**config.mk**
```make
export PLATFORM = asap7
export DESIGN_NAME = wb_arbiter
export DESIGN_NICKNAME = d
export VERILOG_FILES = /design/src/rtl/wb_arbiter_pkg.sv /design/src/rtl/wb_rr_picker.sv /design/src/rtl/wb_arbiter.sv
export SDC_FILE = /design/constraint.sdc
export NUM_CORES = 1
export LEC_CHECK = 0
export BUFFER_PORTS_ARGS = -buffer_cell BUFx4_ASAP7_75t_R
export CORE_UTILIZATION = 46
export CORNER = TC
export CTS_CLUSTER_SIZE = 28
export DETAILED_ROUTE_END_ITERATION = 7
export PLACE_DENSITY = 0.78
export SYNTH_ARGS = -nofsm -noshare
export SYNTH_HDL_FRONTEND = slang
export SYNTH_SLANG_ARGS = --single-unit
```
**constraint.sdc**
```tcl
# times in ps, capacitances in fF
create_clock -name clk -period 460 [get_ports clk]
set_input_delay 92 -clock clk [delete_from_list [all_inputs] [get_ports clk]]
set_output_delay 92 -clock clk [all_outputs]
set_load 1 [all_outputs]
```
**src/rtl/wb_arbiter_pkg.sv**
```systemverilog
// Shared types and sizing for the writeback arbiter and its picker.
package C;
    localparam int NR_FU       = 4;
    localparam int NR_WB_PORTS = 2;
    localparam int PC_W        = 32;
    localparam int ID_W        = 4;
    localparam int PRD_W       = 6;
    localparam int XLEN        = 32;

    typedef struct packed {
        logic [PC_W-1:0]  pc;
        logic [ID_W-1:0]  id;
        logic [PRD_W-1:0] prd;
        logic [XLEN-1:0]  rdval;
    } fu_output_t;

    typedef logic [NR_WB_PORTS-1:0] wb_bitvector_t;

    function automatic int ptr_width(input int n);
        return (n > 1) ? $clog2(n) : 1;
    endfunction
endpackage

```
**src/rtl/wb_rr_picker.sv**
```systemverilog
// Rotating first-P picker: grants up to P requesters scanning from start_i upward (mod N).
module wb_rr_picker
    import C::*;
#(
    parameter int N  = C::NR_FU,
    parameter int P  = C::NR_WB_PORTS,
    parameter int PW = C::ptr_width(N),
    parameter int CW = C::ptr_width(P)
) (
    input  logic [N-1:0]        req_i,
    input  logic [PW-1:0]       start_i,
    output logic [P-1:0][N-1:0] grant_o,
    output logic [P-1:0]        grant_valid_o,
    output logic [PW-1:0]       last_o,
    output logic                any_o
);
    always_comb begin
        int cnt;
        int idx;
        logic [PW-1:0] idx_s;
        grant_o       = '0;
        grant_valid_o = '0;
        last_o        = '0;
        cnt           = 0;
        idx           = 0;
        idx_s         = '0;
        for (int i = 0; i < N; i++) begin
            idx = int'(start_i) + i;
            if (idx >= N) begin
                idx = idx - N;
            end
            idx_s = PW'(idx);
            if (req_i[idx_s] && (cnt < P)) begin
                grant_o[CW'(cnt)][idx_s]  = 1'b1;
                grant_valid_o[CW'(cnt)]   = 1'b1;
                last_o                    = idx_s;
                cnt                       = cnt + 1;
            end
        end
        any_o = grant_valid_o[0];
    end
endmodule

```
**src/rtl/wb_arbiter.sv**
```systemverilog
// Writeback arbiter: per-FU holding registers, round-robin grant onto NR_WB_PORTS ports,
// same-cycle bypass plus registered writeback. Define WB_ARBITER_STATS_EN for the conflict counter.
module wb_arbiter
    import C::*;
#(
    parameter int NR_FU       = C::NR_FU,
    parameter int NR_WB_PORTS = C::NR_WB_PORTS
) (
    input  logic                              clk,
    input  logic                              rst,
    input  fu_output_t [NR_FU-1:0]            fu_out_i,
    input  logic [NR_FU-1:0]                  fu_out_valid_i,
    output logic [NR_FU-1:0]                  fu_out_ready_o,
    input  logic                              flush_i,
    output fu_output_t [NR_WB_PORTS-1:0]      bypass_o,
    output wb_bitvector_t                     bypass_valid_o,
    output fu_output_t [NR_WB_PORTS-1:0]      wb_o,
    output wb_bitvector_t                     wb_valid_o,
    output logic [31:0]                       stat_conflict_o
);
    localparam int PW = C::ptr_width(NR_FU);

    logic [NR_FU-1:0]                  hold_valid_q, hold_valid_d;
    fu_output_t [NR_FU-1:0]            hold_data_q, hold_data_d;
    logic [PW-1:0]                     rr_ptr_q, rr_ptr_d;
    wb_bitvector_t                     wb_valid_q, wb_valid_d;
    fu_output_t [NR_WB_PORTS-1:0]      wb_q, wb_d;

    logic [NR_FU-1:0]                  cand;
    logic [NR_FU-1:0]                  granted_fu;
    logic [NR_FU-1:0]                  transfer;
    logic [NR_WB_PORTS-1:0][NR_FU-1:0] grant;
    wb_bitvector_t                     grant_valid;
    logic [PW-1:0]                     last_idx;
    logic                              any_grant;
    logic                              prd_clash;

    // Only registered entries compete; flush and reset suppress every grant.
    assign cand = (rst || flush_i) ? '0 : hold_valid_q;

    wb_rr_picker #(
        .N (NR_FU),
        .P (NR_WB_PORTS),
        .PW(PW)
    ) u_picker (
        .req_i        (cand),
        .start_i      (rr_ptr_q),
        .grant_o      (grant),
        .grant_valid_o(grant_valid),
        .last_o       (last_idx),
        .any_o        (any_grant)
    );

    always_comb begin
        granted_fu = '0;
        bypass_o   = '0;
        for (int p = 0; p < NR_WB_PORTS; p++) begin
            granted_fu = granted_fu | grant[p];
            for (int f = 0; f < NR_FU; f++) begin
                if (grant[p][f]) begin
                    bypass_o[p] = hold_data_q[f];
                end
            end
        end
    end

    assign bypass_valid_o = grant_valid;

    generate
        for (genvar gi = 0; gi < NR_FU; gi++) begin : g_fu
            assign fu_out_ready_o[gi] = ~rst & ~flush_i & (~hold_valid_q[gi] | granted_fu[gi]);
            assign transfer[gi]       = fu_out_valid_i[gi] & fu_out_ready_o[gi];
            assign hold_valid_d[gi]   = flush_i ? 1'b0
                                                : (transfer[gi] | (hold_valid_q[gi] & ~granted_fu[gi]));
            assign hold_data_d[gi]    = transfer[gi] ? fu_out_i[gi] : hold_data_q[gi];
        end
    endgenerate

    always_comb begin
        rr_ptr_d = rr_ptr_q;
        if (any_grant) begin
            rr_ptr_d = (last_idx == PW'(NR_FU - 1)) ? '0 : last_idx + 1'b1;
        end
        wb_d       = bypass_o;
        wb_valid_d = bypass_valid_o;
    end

    always_ff @(posedge clk) begin
        if (rst) begin
            hold_valid_q <= '0;
            rr_ptr_q     <= '0;
            wb_valid_q   <= '0;
        end else begin
            hold_valid_q <= hold_valid_d;
            rr_ptr_q     <= rr_ptr_d;
            wb_valid_q   <= wb_valid_d;
        end
    end

    // Data paths carry no reset; their valids qualify them.
    always_ff @(posedge clk) begin
        hold_data_q <= hold_data_d;
        wb_q        <= wb_d;
    end

    assign wb_o       = wb_q;
    assign wb_valid_o = wb_valid_q;

    // Two ports writing the same physical register in one cycle is an upstream bug.
    always_comb begin
        prd_clash = 1'b0;
        for (int a = 0; a < NR_WB_PORTS; a++) begin
            for (int b = a + 1; b < NR_WB_PORTS; b++) begin
                if (grant_valid[a] && grant_valid[b] && (bypass_o[a].prd == bypass_o[b].prd)) begin
                    prd_clash = 1'b1;
                end
            end
        end
    end

    always_ff @(posedge clk) begin
        if (!rst) begin
            assert (!prd_clash);
        end
    end

`ifdef WB_ARBITER_STATS_EN
    logic [31:0] stat_q, stat_d;
    logic        conflict;

    assign conflict = ~rst & ~flush_i & (|(hold_valid_q & ~granted_fu));
    assign stat_d   = (conflict && (stat_q != '1)) ? stat_q + 32'd1 : stat_q;

    always_ff @(posedge clk) begin
        if (rst) begin
            stat_q <= '0;
        end else begin
            stat_q <= stat_d;
        end
    end

    assign stat_conflict_o = stat_q;
`else
    assign stat_conflict_o = '0;
`endif
endmodule

```
Word-level counts from Yosys, hierarchy flattened
Index checks and enable logic that the tools add are counted.

Flip-flop bits (word level): 452. Output and inout port bits: 336. Word-level logic and storage cells: 166. Input port bits: 303.

Equal/unequal tests: 1. Muxes and demuxes: 57. Add/subtract/negate cells: 10. Reduce and logical (&&, ||, !) cells: 12. Bitwise gates (word level): 38. Magnitude comparators: 21.

Operator list (count): two-way mux 74 bit (8); less-than comparator 32 x 3 -> 1 bit (second input constant) (2); two-way mux 32 bit (2); adder 32 x 2 -> 32 bit (second input constant) (1); two-way mux 2 bit (12); two-way mux 8 bit (3); two-way mux 4 bit (5); bitwise OR 8 bit (2); bitwise AND 1 bit (13); two-way mux 1 bit (13); demux 4 bit (select 1 bit) (3); less-than comparator 2 x 3 -> 1 bit (second input constant) (4); logical AND 1 bit (10); inverter 1 bit (10); >= comparator 3 bit (second input constant) (3); less-than comparator 1 x 3 -> 1 bit (second input constant) (3); binary-select mux 1 bit (select 2 bit) (4); demux 1 bit (select 2 bit) (4); >= comparator 2 x 1 -> 1 bit (second input constant) (4); bitwise OR 1 bit (8); bitwise OR 4 x 8 -> 8 bit (1); subtractor 2 x 1 -> 2 bit (second input constant) (4); adder 2 x 2 -> 3 bit (second input constant) (2); bitwise OR 2 bit (2); other kinds (12) (16).

Longest topological paths before layout
Depth after elaboration: 22. Depth in mapped cells: 12. Mapped depth without buffers: 7.

Hierarchy
From an unflattened synthesis, not the netlist that was laid out.

Cells, all modules: 2160. Area, all modules: 283.596 um^2.

Modules (own cells, without submodules): wb_arbiter (instances 1, seq. area each 131.803 um^2, area each 277.559 um^2, cells an instance 2103); wb_rr_picker (instances 1, seq. area each 0.000 um^2, area each 6.036 um^2, cells an instance 57).

Least setup slack after synthesis
No wires, ideal clock.

Path type: in2out. Start point: in rst. End point: out bypass_o[25] in the netlist's numbering. Path slack: 4.7 ps. Stages: 10. Required time: 368.0 ps. Data arrival time: 363.3 ps. Path buffers: 3. Path through: OR2x2 > BUFx3 > AO211x2 > NAND2x2 > OR5x1 > AO32x2 > BUFx12f > BUFx12f > OA222x2 > OAI21x1.

RTL lines: start: declaration (RTL line wb_arbiter.sv:10) `input logic rst,`; end: declaration (RTL line wb_arbiter.sv:15) `output fu_output_t [NR_WB_PORTS-1:0] bypass_o,`.

==> results.md <==
* Most instantiated library cell after synthesis: DFFHQNx1_ASAP7_75t_R
* DRC violation count after routing at 0
* Inserted Clock Buffers at 21
* Clock Sink Count at 377
* Depth of the CTS H-tree at 1
* Post-layout total power at 3.511 mW
* Number of vias after detailed routing at 16740
* Maximum number of pins on one net before global-route repair at 46
* Number of distinct library cells after synthesis at 41
* Power per unit of standard cell area at 11940 nW/um^2
* Initial detailed-routing violation count at 314
* Crit Path Class: register to output pin
* CP Data Arrival Time at 476 ps
* DR WL/cell at 2.616 um
* Number of top-level pins at 639
* Gr usage total at 11.75%
* GRT Residual Overflow at 0
* Wire length of the first global-routing pass at 8.835 mm
* Wire length after detailed routing at between 6 and 7 mm
* CTS tree: built
* Leak pwr at 289.3 nW
* Worst-skew pair later-pin latency at approximately 93 ps
* Diodes inserted at 0
* Number of cells produced by synthesis at 1687
* Flop-to-flop setup slack at 28 ps
* Portion of synthesized cell area occupied by the leading cell type at roughly 47%
* Fin nets at 2496
* Cell Rows at 82
* Critical-path top delay cell: DFFHQNx1_ASAP7_75t_R
* Cts-stage hold buffer count at 0
* Commonest register cell after synthesis: DFFHQNx1_ASAP7_75t_R
* Worst supply voltage drop on vdd at 5517 uV
* Crit path setup slack, layout at -108.4 ps
* Pins Over Slew Limit at 0
* Chain of cells forming the critical path: BUFx6f > OR2x6 > OA22x2 > AOI21x1 > BUFx3 > OR5x1 > AND2x4 > BUFx12f > OA222x2 > OAI21x1 > BUFx4
* Time the worst path needs with I/O delays and setup at about 570 ps
* Kind of path behind the tightest hold check: input pin to register
* Post-synthesis instance area at 232.6 um^2
* Flip-flop and latch count after synthesis at between 300 and 400
* Count of antenna-violating nets left after detailed routing at 0
* Unrepaired setup endpoints after global routing: yes
* Number of fillers in the final layout at 2343
* Type of element capturing the critical path: output pin
* Number of setup violations in the final report at 79
* Post-DR vias/cell at a little over 7
* Starting density of the core at 46.87%
* Maximum clock skew at final layout at ~11 ps
* Clock Tree Root: BUFx8_ASAP7_75t_R
* Part of the cycle the worst path needs at 123.6%
* Worst-margin pin slew at 127.1 ps
* Fraction of registers with async set or reset after synthesis at 0%
* Die Ht at around 24 um
* Failing checks: negative setup slack
* Required time reported for the critical path endpoint at between 300 and 400 ps
* MaxCap Viol Count at 0
* Vias in the first global route at 15760
* Final estimated routing congestion in global placement at 0.5887
* Top cells by instance count after synthesis: 377 x DFFHQNx1_ASAP7_75t_R, 307 x OA21x2_ASAP7_75t_R, 231 x NAND2x1_ASAP7_75t_R
* Critical path buffer and inverter count at 4
* Worst path top cell family by delay: buffers and inverters
* Setup Slack @ Placement at -50.49 ps
* Synthesized area divided by synthesized cell count at 0.1379 um^2
* Clock-pin transition on the worst setup and hold timing paths at 19 ps
* Largest area contributor in the netlist: DFFHQNx1_ASAP7_75t_R
* Clock tree buffer depth at 3
* Max Clock Freq at 1759 MHz
* Area growth, synth to finish at 26.47%
* Peak fanout along the critical path at 35
* Total of warnings raised by yosys at 1
* Number of I/O port buffers at 456
* Half-perimeter wire length of the detailed placement result at 4.623 mm
* Startpoint Class: register
* Final-report hold violation count at 0
* Detailed-router iteration count before antenna repair at 4
* Core Footprint at 496.2 um^2
* Result of the run: finished, violations left
* Die extent in x at ~24 um
* Share of cells above drive strength 1 at 48.03%
* Top cells by area, synth: DFFHQNx1_ASAP7_75t_R 47%, OA21x2_ASAP7_75t_R 13%, NAND2x1_ASAP7_75t_R 8.7%
* Die outline area at 599.5 um^2
* Register area share after synthesis at roughly 47%
* Headroom to the max-slew limit at 60.28%
* Post-Route Utilization at 59.28%
* Largest stage delay, worst path at 59 ps
[path summary, 6_finish.rpt]
check                        start          endpoint  cells past startpoint
hold reg to reg   hold_data_q[112]          wb_o[38]                      1
setup reg to reg       rr_ptr_q[0]  hold_data_q[217]                     14
hold / removal       fu_out_i[213]  hold_data_q[213]                      2
setup / recovery       rr_ptr_q[0]      bypass_o[50]                     11
[power by group]
part / switching, mW / leakage, nW / internal (mW)
logic: 0.520 / 192 / 0.795
registers: 0.141 / 85.8 / 1.39
clock network: 0.334 / 11.6 / 0.329
total: 0.996 / 289 / 2.52
[logic make-up (layout without fill, tap and decap cells)]
| family | after synthesis | count (layout) | share of synthesized area, % |
|---|---|---|---|
| flops | 377 | 377 | 47.27 |
| simple gates | 285 | 285 | 10.95 |
| buf+inv | 456 | 793 | 13.97 |
| compound gates | 568 | 568 | 27.80 |
| other cells | 1 | 182 | 0.01881 |
[routing by layer]
metal  vias to the layer above  wire (um)  track usage, %
M1                        6310          -               -
M2                        8615       2156           26.37
M3                        1395       2671           22.02
M4                         416        876           4.800
M5                           0        492           4.792
M6                           0          0               0
M7                           -          0               0
[stage by stage]
stage,std cells,setup TNS (ps),area [um^2],hold WS (ps)
after global routing,2369,-8834,294.1,22.78
final,2369,-7609,294.1,28.36
after global placement,2297,-3022,277.9,53.33
after floorplan,1868,0,240.5,54.62
after CTS,2357,-7613,291.8,23.89
after detailed placement,2297,-3279,277.9,53.37
[layout make-up]
| cell class | count | area, um^2 | share of cell area, % |
|---|---|---|---|
| clock buffer | 30 | 7.217 | 2.454 |
| clock inverter | 5 | 0.7436 | 0.2528 |
| inverter | 157 | 6.911 | 2.350 |
| multi-input combinational | 853 | 90.94 | 30.92 |
| sequential | 377 | 110.0 | 37.38 |
| tap | 164 | 4.782 | 1.626 |
| tie | 182 | 7.961 | 2.706 |
| timing repair buffer | 601 | 65.62 | 22.31 |
[cells in the final DEF (no fill, tap or decap), drive strengths merged, types with 3 or more instances in the layout]
master,count
AND4,3
NOR2,8
AO211,3
BUF,631
OA211,5
AO32,3
AND3,7
OR2,5
AND2,9
TIELO,182
DFFHQN,377
AO21,83
OA21,307
OR4,4
OAI21,76
OA222,74
NAND2,233
INV,161
OR5,3
AOI21,6
OR3,10
[state kept, by name (all words and copies together), names as in the netlist]
signal and cells:
rr_ptr_q 2, wb_o 74, hold_data_q 296, hold_valid_q 4, wb_valid_o 1
[what timing repair did]
action / 4_1_cts / 5_1_grt
gates cloned: 6 / 6
hold endpoints to repair: 0 / 0
setup buffers: 19 / 7
setup endpoints to repair: 79 / 79
pin swaps: 59 / 25
gates resized for setup: 107 / 42
Power figures use the tool's default switching activity.
